**config.mk**
```make
export PLATFORM = asap7
export DESIGN_NAME = myfunc_sweeper_flat
export DESIGN_NICKNAME = d
export VERILOG_FILES = /design/src/rtl/myfunc_pkg.sv /design/src/rtl/myfunc_sweeper_if.sv /design/src/rtl/settle_timer.sv /design/src/rtl/myfunc_sweeper.sv /design/src/flat_wrapper.sv
export SDC_FILE = /design/constraint.sdc
export NUM_CORES = 1
export LEC_CHECK = 0
export BUFFER_PORTS_ARGS = -buffer_cell BUFx3_ASAP7_75t_R
export CORE_UTILIZATION = 45
export CORNER = TC
export CTS_BUF_LIST = BUFx4_ASAP7_75t_R BUFx8_ASAP7_75t_R
export CTS_CLUSTER_DIAMETER = 30
export DETAILED_ROUTE_END_ITERATION = 6
export PLACE_DENSITY_LB_ADDON = 0.25
export SETUP_SLACK_MARGIN = 5.0
export SLEW_MARGIN = 20
export SYNTH_ARGS = -nofsm -noshare
export SYNTH_HDL_FRONTEND = slang
export SYNTH_SLANG_ARGS = --single-unit
```
**constraint.sdc**
```tcl
# times in ps, capacitances in fF
create_clock -name clk -period 254 [get_ports clk]
set_input_delay 50.8 -clock clk [delete_from_list [all_inputs] [get_ports clk]]
set_output_delay 50.8 -clock clk [all_outputs]
set_load 1 [all_outputs]
```
**src/rtl/myfunc_pkg.sv**
```systemverilog
// Shared definitions for the myfunc exhaustive sweeper.
//   VEC_W         - width of the {a,b,c,d} stimulus vector
//   MYFUNC_GOLDEN - expected myfunc output, bit i for vector i
//   sweep_state_t - sweeper FSM states
package myfunc_pkg;

    localparam int unsigned VEC_W         = 4;
    localparam logic [15:0] MYFUNC_GOLDEN = 16'hFF50;

    typedef enum logic [1:0] {
        IDLE,
        APPLY,
        SAMPLE,
        DONE
    } sweep_state_t;

endpackage

```
**src/rtl/myfunc_sweeper_if.sv**
```systemverilog
// Handshake and cell-facing signals of the myfunc sweeper.
//   master : environment side (drives start, returns the cell output dut_o)
//   slave  : sweeper side (drives vec_out and the result/status signals)
// Optional: MYFUNC_SWEEP_MAP_EN adds the 16-bit per-vector fail_map.
interface myfunc_sweeper_if;

    logic                          start;
    logic                          dut_o;
    logic [myfunc_pkg::VEC_W-1:0]  vec_out;
    logic                          busy;
    logic                          done;
    logic                          pass;
    logic [4:0]                    err_cnt;
    logic [myfunc_pkg::VEC_W-1:0]  first_fail;
    logic                          first_fail_vld;
`ifdef MYFUNC_SWEEP_MAP_EN
    logic [15:0]                   fail_map;

    modport master (
        output start, dut_o,
        input  vec_out, busy, done, pass, err_cnt, first_fail, first_fail_vld, fail_map
    );
    modport slave (
        input  start, dut_o,
        output vec_out, busy, done, pass, err_cnt, first_fail, first_fail_vld, fail_map
    );
`else
    modport master (
        output start, dut_o,
        input  vec_out, busy, done, pass, err_cnt, first_fail, first_fail_vld
    );
    modport slave (
        input  start, dut_o,
        output vec_out, busy, done, pass, err_cnt, first_fail, first_fail_vld
    );
`endif

endinterface

```
**src/rtl/settle_timer.sv**
```systemverilog
// Loadable down-counter timing how long each vector is held before sampling.
//   clk, rst_n - clock, asynchronous active-low reset
//   load_i     - load SETTLE-1 (asserted on entry to APPLY)
//   expired_o  - count has reached zero
module settle_timer #(
    parameter int unsigned SETTLE = 2
) (
    input  logic clk,
    input  logic rst_n,
    input  logic load_i,
    output logic expired_o
);

    localparam logic [3:0] LoadVal = 4'(SETTLE - 1);

    logic [3:0] count_q, count_d;

    always_comb begin
        count_d = count_q;
        if (load_i) begin
            count_d = LoadVal;
        end else if (count_q != 4'd0) begin
            count_d = count_q - 4'd1;
        end
    end

    always_ff @(posedge clk or negedge rst_n) begin
        if (!rst_n) begin
            count_q <= 4'd0;
        end else begin
            count_q <= count_d;
        end
    end

    assign expired_o = (count_q == 4'd0);

endmodule

```
**src/rtl/myfunc_sweeper.sv**
```systemverilog
// Exhaustive driver/checker for the 4-input myfunc cell: applies all 16 vectors,
// holds each SETTLE cycles, samples the cell output and compares with GOLDEN.
//   clk, rst_n - clock, asynchronous active-low reset
//   sw_io      - myfunc_sweeper_if.slave: start/dut_o in; vec_out, busy, done,
//                pass, err_cnt, first_fail, first_fail_vld out
// Optional: MYFUNC_SWEEP_MAP_EN adds fail_map (bit i set when vector i failed).
module myfunc_sweeper
    import myfunc_pkg::*;
#(
    parameter int unsigned SETTLE = 2,
    parameter logic [15:0] GOLDEN = MYFUNC_GOLDEN
) (
    input  logic             clk,
    input  logic             rst_n,
    myfunc_sweeper_if.slave  sw_io
);

    sweep_state_t     state_q, state_d;
    logic [VEC_W-1:0] vec_q, vec_d;
    logic [4:0]       err_q, err_d;
    logic [VEC_W-1:0] ff_q, ff_d;
    logic             ffv_q, ffv_d;
    logic             pass_q, pass_d;
    logic             load;
    logic             expired;
    logic             mismatch;
`ifdef MYFUNC_SWEEP_MAP_EN
    logic [15:0]      map_q, map_d;
`endif

    settle_timer #(
        .SETTLE (SETTLE)
    ) u_settle_timer (
        .clk       (clk),
        .rst_n     (rst_n),
        .load_i    (load),
        .expired_o (expired)
    );

    // Case inequality so an X/Z from the cell is reported as a failure.
    assign mismatch = (sw_io.dut_o !== GOLDEN[vec_q]);

    always_comb begin
        state_d = state_q;
        vec_d   = vec_q;
        err_d   = err_q;
        ff_d    = ff_q;
        ffv_d   = ffv_q;
        pass_d  = pass_q;
        load    = 1'b0;
`ifdef MYFUNC_SWEEP_MAP_EN
        map_d   = map_q;
`endif
        unique case (state_q)
            IDLE: begin
                vec_d = '0;
                if (sw_io.start) begin
                    state_d = APPLY;
                    load    = 1'b1;
                    err_d   = 5'd0;
                    ff_d    = '0;
                    ffv_d   = 1'b0;
                    pass_d  = 1'b0;
`ifdef MYFUNC_SWEEP_MAP_EN
                    map_d   = 16'h0000;
`endif
                end
            end
            APPLY: begin
                if (expired) begin
                    state_d = SAMPLE;
                end
            end
            SAMPLE: begin
                if (mismatch) begin
                    err_d = err_q + 5'd1;
                    if (!ffv_q) begin
                        ff_d  = vec_q;
                        ffv_d = 1'b1;
                    end
`ifdef MYFUNC_SWEEP_MAP_EN
                    map_d[vec_q] = 1'b1;
`endif
                end
                if (vec_q == 4'hF) begin
                    state_d = DONE;
                    // Uses err_d so the last vector's result is included.
                    pass_d  = (err_d == 5'd0);
                end else begin
                    state_d = APPLY;
                    vec_d   = vec_q + 4'd1;
                    load    = 1'b1;
                end
            end
            DONE: begin
                state_d = IDLE;
                vec_d   = '0;
            end
            default: begin
                state_d = IDLE;
            end
        endcase
    end

    always_ff @(posedge clk or negedge rst_n) begin
        if (!rst_n) begin
            state_q <= IDLE;
            vec_q   <= '0;
            err_q   <= 5'd0;
            ff_q    <= '0;
            ffv_q   <= 1'b0;
            pass_q  <= 1'b0;
`ifdef MYFUNC_SWEEP_MAP_EN
            map_q   <= 16'h0000;
`endif
        end else begin
            state_q <= state_d;
            vec_q   <= vec_d;
            err_q   <= err_d;
            ff_q    <= ff_d;
            ffv_q   <= ffv_d;
            pass_q  <= pass_d;
`ifdef MYFUNC_SWEEP_MAP_EN
            map_q   <= map_d;
`endif
        end
    end

    assign sw_io.vec_out        = vec_q;
    assign sw_io.busy           = (state_q == APPLY) || (state_q == SAMPLE);
    assign sw_io.done           = (state_q == DONE);
    assign sw_io.pass           = pass_q;
    assign sw_io.err_cnt        = err_q;
    assign sw_io.first_fail     = ff_q;
    assign sw_io.first_fail_vld = ffv_q;
`ifdef MYFUNC_SWEEP_MAP_EN
    assign sw_io.fail_map       = map_q;
`endif

endmodule

```
**src/flat_wrapper.sv**
```systemverilog
// flat-port wrapper written by rule: the top's interface ports become plain ports
module myfunc_sweeper_flat import myfunc_pkg::*;
#(
    parameter int unsigned SETTLE = 2,
    parameter logic [15:0] GOLDEN = MYFUNC_GOLDEN
)
  (clk, rst_n, sw_io_start, sw_io_dut_o, sw_io_vec_out, sw_io_busy, sw_io_done, sw_io_pass, sw_io_err_cnt, sw_io_first_fail, sw_io_first_fail_vld);
  myfunc_sweeper_if sw_io_i ();
  input  logic clk;
  input  logic rst_n;
  input wire logic [$bits(sw_io_i.start)-1:0] sw_io_start;
  input wire logic [$bits(sw_io_i.dut_o)-1:0] sw_io_dut_o;
  output wire logic [$bits(sw_io_i.vec_out)-1:0] sw_io_vec_out;
  output wire logic [$bits(sw_io_i.busy)-1:0] sw_io_busy;
  output wire logic [$bits(sw_io_i.done)-1:0] sw_io_done;
  output wire logic [$bits(sw_io_i.pass)-1:0] sw_io_pass;
  output wire logic [$bits(sw_io_i.err_cnt)-1:0] sw_io_err_cnt;
  output wire logic [$bits(sw_io_i.first_fail)-1:0] sw_io_first_fail;
  output wire logic [$bits(sw_io_i.first_fail_vld)-1:0] sw_io_first_fail_vld;
  assign sw_io_i.start = sw_io_start;
  assign sw_io_i.dut_o = sw_io_dut_o;
  assign sw_io_vec_out = sw_io_i.vec_out;
  assign sw_io_busy = sw_io_i.busy;
  assign sw_io_done = sw_io_i.done;
  assign sw_io_pass = sw_io_i.pass;
  assign sw_io_err_cnt = sw_io_i.err_cnt;
  assign sw_io_first_fail = sw_io_i.first_fail;
  assign sw_io_first_fail_vld = sw_io_i.first_fail_vld;
  myfunc_sweeper #(.SETTLE(SETTLE), .GOLDEN(GOLDEN)) u_core (.clk(clk), .rst_n(rst_n), .sw_io(sw_io_i));
endmodule
```
==> results of run 1 <==
## cell families after synthesis
logic type	Yosys count	synth area share
flops	21	0.466
xor+xnor	2	0.0205
other cells	1	0.00256
compound gates	31	0.206
simple gates	42	0.229
buf+inv	27	0.0768
## layout by cell type (no fill, tap or decap)
| master | Yosys | routed |
|---|---|---|
| NOR3x1_ASAP7_75t_R | 1 | 1 |
| AOI21x1_ASAP7_75t_R | 3 | 3 |
| OR2x2_ASAP7_75t_R | 2 | 2 |
| AO21x1_ASAP7_75t_R | 6 | 6 |
| BUFx2_ASAP7_75t_R | 3 | 1 |
| DFFASRHQNx1_ASAP7_75t_R | 21 | 21 |
| XNOR2x1_ASAP7_75t_R | 2 | 2 |
| OA211x2_ASAP7_75t_R | 4 | 4 |
| AND3x1_ASAP7_75t_R | 4 | 4 |
| AND2x2_ASAP7_75t_R | 4 | 4 |
| AO221x2_ASAP7_75t_R | 1 | 1 |
| AOI22x1_ASAP7_75t_R | 1 | 1 |
| NAND2x1_ASAP7_75t_R | 6 | 5 |
| OR4x1_ASAP7_75t_R | 3 | 3 |
| INVx4_ASAP7_75t_R | 1 | 1 |
| INVx1_ASAP7_75t_R | 23 | 22 |
| AND4x1_ASAP7_75t_R | 6 | 6 |
| NAND2x2_ASAP7_75t_R | 0 | 1 |
| OAI21x1_ASAP7_75t_R | 3 | 3 |
| INVx2_ASAP7_75t_R | 0 | 2 |
| OR3x1_ASAP7_75t_R | 7 | 7 |
| NOR2x1_ASAP7_75t_R | 8 | 8 |
| AND5x1_ASAP7_75t_R | 1 | 1 |
| OAI22x1_ASAP7_75t_R | 1 | 1 |
| AOI211x1_ASAP7_75t_R | 1 | 1 |
| BUFx4_ASAP7_75t_R | 0 | 3 |
| BUFx3_ASAP7_75t_R | 0 | 29 |
| OA21x2_ASAP7_75t_R | 6 | 6 |
| TIEHIx1_ASAP7_75t_R | 1 | 21 |
| AO32x1_ASAP7_75t_R | 5 | 5 |
## area by class of cell
class / count / share of cell area
flip-flops and latches: 21 / 0.361
multi-input cells: 75 / 0.355
well taps: 44 / 0.0581
clock inverters: 1 / 0.00264
repair buffers: 30 / 0.118
inverters: 24 / 0.0502
clock buffers: 3 / 0.0139
tie cells: 21 / 0.0416
## critical path, cell delays in order, from the launching register on
cell	delay, ps
DFFASRHQNx1_ASAP7_75t_R	78
INVx1_ASAP7_75t_R	23
NAND2x1_ASAP7_75t_R	16
NAND2x1_ASAP7_75t_R	16
BUFx3_ASAP7_75t_R	21
## state kept, by name, summed over array words and instances, names as in the netlist
signal,cells
u_core.u_settle_timer.count_q,4
u_core.state_q,2
u_core.sw_io.first_fail,4
u_core.sw_io.pass,1
u_core.sw_io.first_fail_vld,1
u_core.sw_io.err_cnt,5
u_core.sw_io.vec_out,4
## power breakdown
part           internal, mW  switching (mW)
clock                0.0225          0.0300
sequential           0.0986          0.0315
combinational        0.0895          0.0968
total                 0.211           0.158
## per-stage QoR
stage	setup TNS [ps]	cell area, um^2	setup slack [ps]	utilization	instances
floorplan	0	18.0	9.67	-	144
global placement	0	21.2	15.3	0.585	210
detailed placement	0	21.2	10.8	0.585	210
CTS	-3.67	21.8	-3.67	0.602	216
global route	-9.32	22.1	-9.32	0.609	219
finish	-2.62	22.1	-2.62	0.609	219
## worst paths after layout
kind                                                         from                                 endpoint  slack (ps)  cells after the start
setup / recovery                    u_core.state_q[0]$_DFFE_PN0P_                               sw_io_busy          -3                      4
hold / removal                                              rst_n  u_core.sw_io.first_fail_vld$_DFFE_PN0P_          14                      2
setup reg to reg              u_core.sw_io.vec_out[0]$_DFFE_PN0P_      u_core.sw_io.err_cnt[2]$_DFFE_PN0P_           9                      5
hold reg to reg            u_core.sw_io.first_fail[1]$_DFFE_PN0P_   u_core.sw_io.first_fail[1]$_DFFE_PN0P_          69                      2
max in group asynchronous                                   rst_n   u_core.sw_io.first_fail[2]$_DFFE_PN0P_         219                      2
min in group clk                                      sw_io_start      u_core.sw_io.err_cnt[3]$_DFFE_PN0P_          35                      4
## metal layers
metal	part of all wire	global-route usage
M5	0.028	0.0208
M4	0.078	0.0186
M2	0.41	0.146
M7	0	0
M6	0	0
M3	0.48	0.122
## what timing repair did
action                                  4_1_cts  5_1_grt
hold endpoints to repair                     21        0
hold buffers                                  1        0
pin swaps                                     2        1
resized for setup                             2        0
gates cloned                                  0        0
setup buffers                                 1        3
endpoints found under the setup margin        1        3
==> summary by stage, run 1 <==
Outcome
The run finished, with violations left. The final reports fail on setup timing.

Route
Using the TritonRoute via totals, the vias-per-cell ratio works out to 5.90. The count of nets left with antenna violations once routing finished came out at 0. Summed over all nets, wire length on M3 after detailed routing comes to 154 um. The remaining routing DRC violations is 0.

For this block, wires on M2 add up to 131 um. In this run, the number of DRC markers left after iteration 0 of detailed routing was 52. The detailed-routing iteration count for the pre-antenna-repair pass is 2. The via count of the routed design is 1293. The final wirelength is 321 um. The wire length per cell after detailed routing is 1.47 um. The routed length on M4 is about 25 um.

Layout
The number of antenna diodes in the final layout is 0. At the end of the flow, the number of nets in the layout was 180. The footprint of the multi-input gates is 7.83 um^2. The post-synthesis to final-layout area growth is 29.2%. After filler insertion, the fill cell instance count of the layout stands at 197. In the final layout, the share of cells above drive strength 1 is 0.309.

The sequential standard cell area is ~8 um^2.

GRT
In the global route stage, overall resource usage came out at 0.0625. The remaining global-route overflow is 0. The first global-routing pass estimated 536 um of wire. The pin count of the biggest net entering global routing is 22. The number of global-route vias before repair is approximately 1200.

Synthesis
Dividing the synthesized area by the synthesized cell count gives 0.138 um^2. The total of flip-flops plus latches after synthesis is 21. For this run, the number of Yosys warnings is 1. The library cell with the largest summed area after synthesis is DFFASRHQNx1_ASAP7_75t_R. The library cell with the highest instance count after synthesis is INVx1_ASAP7_75t_R. The fraction of registers with async set or reset after synthesis is 1.00. The netlist area before placement is 17.1 um^2.

The prevailing post-synth register cell is DFFASRHQNx1_ASAP7_75t_R. Yosys attributes the largest share of cell area to DFFASRHQNx1_ASAP7_75t_R 47%, INVx1_ASAP7_75t_R 5.9%, NOR2x1_ASAP7_75t_R 4.1%, AND4x1_ASAP7_75t_R 3.6%, OA21x2_ASAP7_75t_R 3.6%. By count the netlist is led by 23 x INVx1_ASAP7_75t_R, 21 x DFFASRHQNx1_ASAP7_75t_R, 8 x NOR2x1_ASAP7_75t_R.

The share of Yosys cell area claimed by the top area cell type is 0.466. The count of unique library cells instantiated by Yosys is 26. The share of the yosys chip area belonging to registers is 0.466. The count of mapped cells out of synthesis is 124.

Worst setup path
The type of the setup path with the least slack is flop to output port. STA puts the critical path data required time at 203 ps. In this run the worst path has a maximum fanout of 4.

The capturing element type of the critical path is an output port. The worst setup path is launched from a flop. The arrival time at the worst endpoint is approximately 210 ps.

Power and ir drop
IR analysis of the VDD net gives a maximum drop of 5.31 mV. For this design the ratio of total power to cell area is 16700 nW/um^2. The design draws 0.369 mW. The static leakage is 17.0 nW.

CTS
TritonCTS built the clock tree. The clock root buffer is BUFx4_ASAP7_75t_R. The total clock buffers created by CTS is 3. The total clock sinks is 21. The clock-pin slew on the worst setup and hold paths is 23 ps. At the later pin of the worst-skew pair, clock insertion delay measures ~52 ps. The H-tree level count is 1. The worst-case clock buffer depth is 2.

Placement
Once detailed placement completed, the half-perimeter wirelength came to 249 um. The number of buffers inserted by port buffering is 20. The routability congestion estimate is between 0.4 and 0.5.

STA
The worst slew margin relative to its limit is 0.790. The slew at the pin closest to its max-slew limit is about 67 ps. On the final layout, the worst hold slack is 13.6 ps. The portion of the clock cycle consumed by the worst path in the final layout is 1.01. Setup violations remaining at the end of the flow were counted as 1. Setup repair after global routing could not meet its margin everywhere. Once routing completed, OpenROAD measured the worst setup slack at -2.62 ps. The minimum clock period is between 200 and 300 ps. The number of endpoints with negative hold slack in the final report came to 0. The final setup skew is 2.44 ps. For this run, the top clock speed supported by timing is 3900 MHz. The number of max-slew violations in the final report was 0.

Worst hold path
In this run the worst hold path is classified as input pin to asynchronous set/reset pin.

Die
The count of pins on the block boundary is 21. The area of the placeable core is between 30 and 40 um^2. The die boundary height is 8.16 um. The die is approximately 8.2 um wide. The die covers 66.6 um^2. The starting density of the core is 0.471. The placement row count is 22.

Job
Max-cap violations in this run came to 0.
No activity file was read; power rests on OpenSTA's default activity.
==> inputs of run 2 (changes only) <==
--- a/config.mk
+++ b/config.mk
@@ -16,4 +16,6 @@
 export SLEW_MARGIN = 20
 export SYNTH_ARGS = -nofsm -noshare
 export SYNTH_HDL_FRONTEND = slang
+export SYNTH_HIERARCHICAL = 1
+export SYNTH_MINIMUM_KEEP_SIZE = 0
 export SYNTH_SLANG_ARGS = --single-unit
==> summary by stage, run 2 <==
Synthesis
The total of flip-flops plus latches after synthesis is 21 (unchanged). The library cell with the largest summed area after synthesis is DFFASRHQNx1_ASAP7_75t_R (unchanged). The netlist area before placement is 17.2 um^2 (was 17.1 um^2).

The count of unique library cells instantiated by Yosys is 32 (was 26). The fraction of registers with async set or reset after synthesis was 1.00 (unchanged). The count of warnings emitted by yosys is 34 (was 1).

The share of Yosys cell area claimed by the top area cell type came to 0.462 (was 0.466). Synth top cells by count: 21 x DFFASRHQNx1_ASAP7_75t_R, 19 x INVx1_ASAP7_75t_R, 8 x OR3x1_ASAP7_75t_R (was 23 x INVx1_ASAP7_75t_R, 21 x DFFASRHQNx1_ASAP7_75t_R, 8 x NOR2x1_ASAP7_75t_R). Leading post-synthesis cells by cell area: DFFASRHQNx1_ASAP7_75t_R 46%, INVx1_ASAP7_75t_R 4.8%, OR3x1_ASAP7_75t_R 4.1%, AO21x1_ASAP7_75t_R 3.6%, AO32x1_ASAP7_75t_R 3.4% (was DFFASRHQNx1_ASAP7_75t_R 47%, INVx1_ASAP7_75t_R 5.9%, NOR2x1_ASAP7_75t_R 4.1%, AND4x1_ASAP7_75t_R 3.6%, OA21x2_ASAP7_75t_R 3.6%).

The share of the yosys chip area belonging to registers is 0.462 (was 0.466). The prevailing post-synth register cell is DFFASRHQNx1_ASAP7_75t_R (unchanged). The post-synthesis area per instance is 0.139 um^2 (was 0.138 um^2).

The library cell with the highest instance count after synthesis is DFFASRHQNx1_ASAP7_75t_R (was INVx1_ASAP7_75t_R). The count of mapped cells out of synthesis is 124 (unchanged).

STA
The number of max-slew violations in the final report came to 0 (unchanged). The top achievable clock speed was 3940 MHz (was 3900 MHz). The worst slew margin relative to its limit is 0.799 (was 0.790). The number of endpoints with negative hold slack in the final report is 0 (unchanged). The portion of the clock cycle consumed by the worst path in the final layout is 0.998 (was 1.01). Unrepaired setup endpoints after global routing: true (unchanged). The setup slack of the critical path after layout was 0.483 ps (was -2.62 ps).

The final setup skew is 2.53 ps (was 2.44 ps). The minimum clock period is 254 ps (was 257 ps). The slew at the pin closest to its max-slew limit was 64.3 ps (was 67.1 ps).

The total setup violations reported at the end of the flow came to 0 (was 1).

Power and ir drop
The switching portion of total power is 0.323 (was 0.429). The clock group share of total power is 0.277 (was 0.142). The net switching power of the design is 0.0671 mW (was 0.158 mW). The portion of total power attributed to sequential cells is 0.476 (was 0.353). The power per cell area is 9160 nW/um^2 (was 16700 nW/um^2). The maximum ir drop on the vdd rail came to 2.64 mV (was 5.31 mV).

The portion of total power attributed to combinational logic is 0.247 (was 0.505). The static leakage is 20.1 nW (was 17.0 nW). The total internal power is 0.141 mW (was 0.211 mW).

Layout
The proportion of layout cells with a drive suffix above 1 is 0.367 (was 0.309). The number of flip-flops under the largest register name is 5 (unchanged). The total inserted antenna cells came to 0 (unchanged). The utilization after layout is 0.620 (was 0.609).

The final net count is 182 (was 180). The most common cell after layout, fill and taps aside was BUFx3_ASAP7_75t_R (unchanged). Most frequent cells in the layout: 32 x BUFx3_ASAP7_75t_R, 21 x DFFASRHQNx1_ASAP7_75t_R, 21 x TIEHIx1_ASAP7_75t_R, 18 x INVx1_ASAP7_75t_R, 8 x OR3x1_ASAP7_75t_R (was 29 x BUFx3_ASAP7_75t_R, 22 x INVx1_ASAP7_75t_R, 21 x DFFASRHQNx1_ASAP7_75t_R, 21 x TIEHIx1_ASAP7_75t_R, 8 x NOR2x1_ASAP7_75t_R). The post-synthesis to final-layout area growth is 31.4% (was 29.2%).

Placement
The routability congestion estimate came to 0.541 (was 0.471). The post-placement setup slack came to 14.0 ps (was 10.8 ps). The total half-perimeter wirelength after legalization and detailed placement came to 258 um (was 249 um). The number of buffers inserted by port buffering is 20 (unchanged).

Die
The floorplan die width is 8.19 um (was 8.16 um). The placement row count came to 22 (unchanged). The die boundary height was 8.19 um (was 8.16 um).

The count of pins on the block boundary is 21 (unchanged). The area of the placeable core came to 36.6 um^2 (was 36.2 um^2). The die area is 67.1 um^2 (was 66.6 um^2). The starting density of the core came to 0.472 (was 0.471).

Worst setup path
The delay of the slowest critical-path stage came to 81 ps (was 78 ps). Cells traversed along the worst timing path: INVx2, NAND2x2, NAND2x1, BUFx3 (was INVx1, NAND2x1, NAND2x1, BUFx3). The arrival time at the worst endpoint came to 203 ps (was 206 ps). The startpoint type of the worst setup path was a flop (unchanged). The type of the setup path with the least slack is flop to output port (unchanged). The highest-delay cell along the critical path was DFFASRHQNx1_ASAP7_75t_R (unchanged). The data required time of the worst path was 203 ps (about the same). The largest driver fanout on the critical path is 4 (unchanged). The capturing element type of the critical path is an output port (unchanged).

Job
The number of max-capacitance violations reported is 0 (unchanged).

GRT
The total global-route track usage is 0.0660 (was 0.0625). The remaining global-route overflow was 0 (unchanged). The pin count of the biggest net entering global routing is 22 (unchanged). The global-route wire length before repair was 571 um (was 536 um). The number of global-route vias before repair is 1264 (was 1203).

Route
The final antenna-violating net count was 0 (unchanged). The DRC marker count from the first detailed-route iteration is 30 (was 52). The final wirelength is 339 um (was 321 um). The wire length per cell after detailed routing is 1.53 um (was 1.47 um).

The via count of the routed design is 1355 (was 1293). The detailed-route vias per instance is 6.13 (was 5.90). The remaining routing DRC violations was 0 (unchanged).

The detailed-routing iteration count for the pre-antenna-repair pass was 3 (was 2).

CTS
The clock latency on the worst-skew pair is 52 ps (about the same). The clock-pin slew on the worst setup and hold paths is 23 ps (about the same). The total clock buffers created by CTS was 3 (unchanged).

The clock tree from TritonCTS was done (unchanged). The H-tree level count came to 1 (unchanged). The clock root buffer was BUFx4_ASAP7_75t_R (unchanged). The worst-case clock buffer depth is 2 (unchanged). The total clock sinks is 21 (unchanged).

Worst hold path
The class of the most critical hold timing path is input pin to asynchronous set/reset pin (unchanged).

Outcome
Outcome: finished clean (was complete, but fails checks).
run 2: changes by cell type after synthesis, sizes merged, moves of 2 or more:
cell	previous run	this run
OA21	6	2
AND2	4	6
NOR2	8	5
INV	24	22
run 2: worst max-delay path, delay by kind of cell, from the launching register on:
| family | cells | cell delay, ps |
|---|---|---|
| DFF | 1 | 81 |
| buffers and inverters | 2 | 43 |
| and+or+nand+nor | 2 | 26 |
run 2: power groups by stage:
stage / registers [mW] / logic, mW / clock network (mW)
finish: 0.0987 / 0.0514 / 0.0575
detailed placement: 0.101 / 0.0476 / 0
CTS: 0.0985 / 0.0481 / 0.0585
global placement: 0.101 / 0.0473 / 0
floorplan: 0.0971 / 0.0309 / 0
global route: 0.0994 / 0.0541 / 0.0609
run 2: kinds of logic after synthesis:
group                     Yosys count  share of synthesized area
and+or+nand+nor                    44                      0.241
AOI/OAI and AO/OA                  29                      0.194
buffers and inverters              26                     0.0795
DFF                                21                      0.462
xor gates and xnor gates            2                     0.0194
other                               2                    0.00507
run 2: area by class of cell:
cell class	instances	area, um^2
inverters	22	1.08
flip-flops and latches	21	7.96
fillers	188	13.9
well taps	44	1.28
repair buffers	34	3.02
multi-input cells	75	8.00
tie cells	21	0.919
clock buffers	4	0.408
run 2: repair_timing:
item,4_1_cts,5_1_grt
endpoints found under the setup margin,1,3
pin swaps,2,1
endpoints found under the hold margin,21,0
hold buffers,1,0
setup buffers,3,4
gates resized for setup,6,0
cloned,0,0
run 2: path summary, 6_finish.rpt:
| check | start | endpoint | slack (ps) | cells after the start |
|---|---|---|---|---|
| worst min register to register | u_core/sw_io.first_fail[1]$_DFFE_PN0P_ | u_core/sw_io.first_fail[1]$_DFFE_PN0P_ | 68 | 2 |
| worst max register to register | u_core/sw_io.vec_out[0]$_DFFE_PN0P_ | u_core/sw_io.err_cnt[2]$_DFFE_PN0P_ | 8 | 5 |
| worst max-delay path | u_core/state_q[0]$_DFFE_PN0P_ | sw_io_busy | 0.5 | 4 |
| max in group asynchronous | rst_n | u_core/u_settle_timer/count_q[2]$_DFFE_PN0P_ | 220 | 2 |
| worst min-delay path | rst_n | u_core/sw_io.err_cnt[2]$_DFFE_PN0P_ | 14 | 2 |
| min in group clk | sw_io_start | u_core/state_q[0]$_DFFE_PN0P_ | 35 | 3 |
run 2: stage by stage:
stage               cells  hold WS (ps)  setup TNS [ps]  instance area, um^2  total power, mW
floorplan             143          29.6               0                 18.1            0.128
global route          221          15.2           -9.41                 22.7            0.214
finish                221          14.5               0                 22.7            0.208
detailed placement    209          58.3               0                 21.3            0.148
global placement      209          58.1               0                 21.3            0.148
CTS                   217          14.2          -0.108                 22.3            0.205
run 2: per-layer routing:
layer	part of all wire	GRT usage	vias up	wire length, um
M1	-	-	509	-
M2	0.35	0.140	742	119
M3	0.53	0.141	89	181
M4	0.080	0.0160	15	27
M5	0.032	0.0251	0	11
M6	0	0	0	0
M7	0	0	-	0
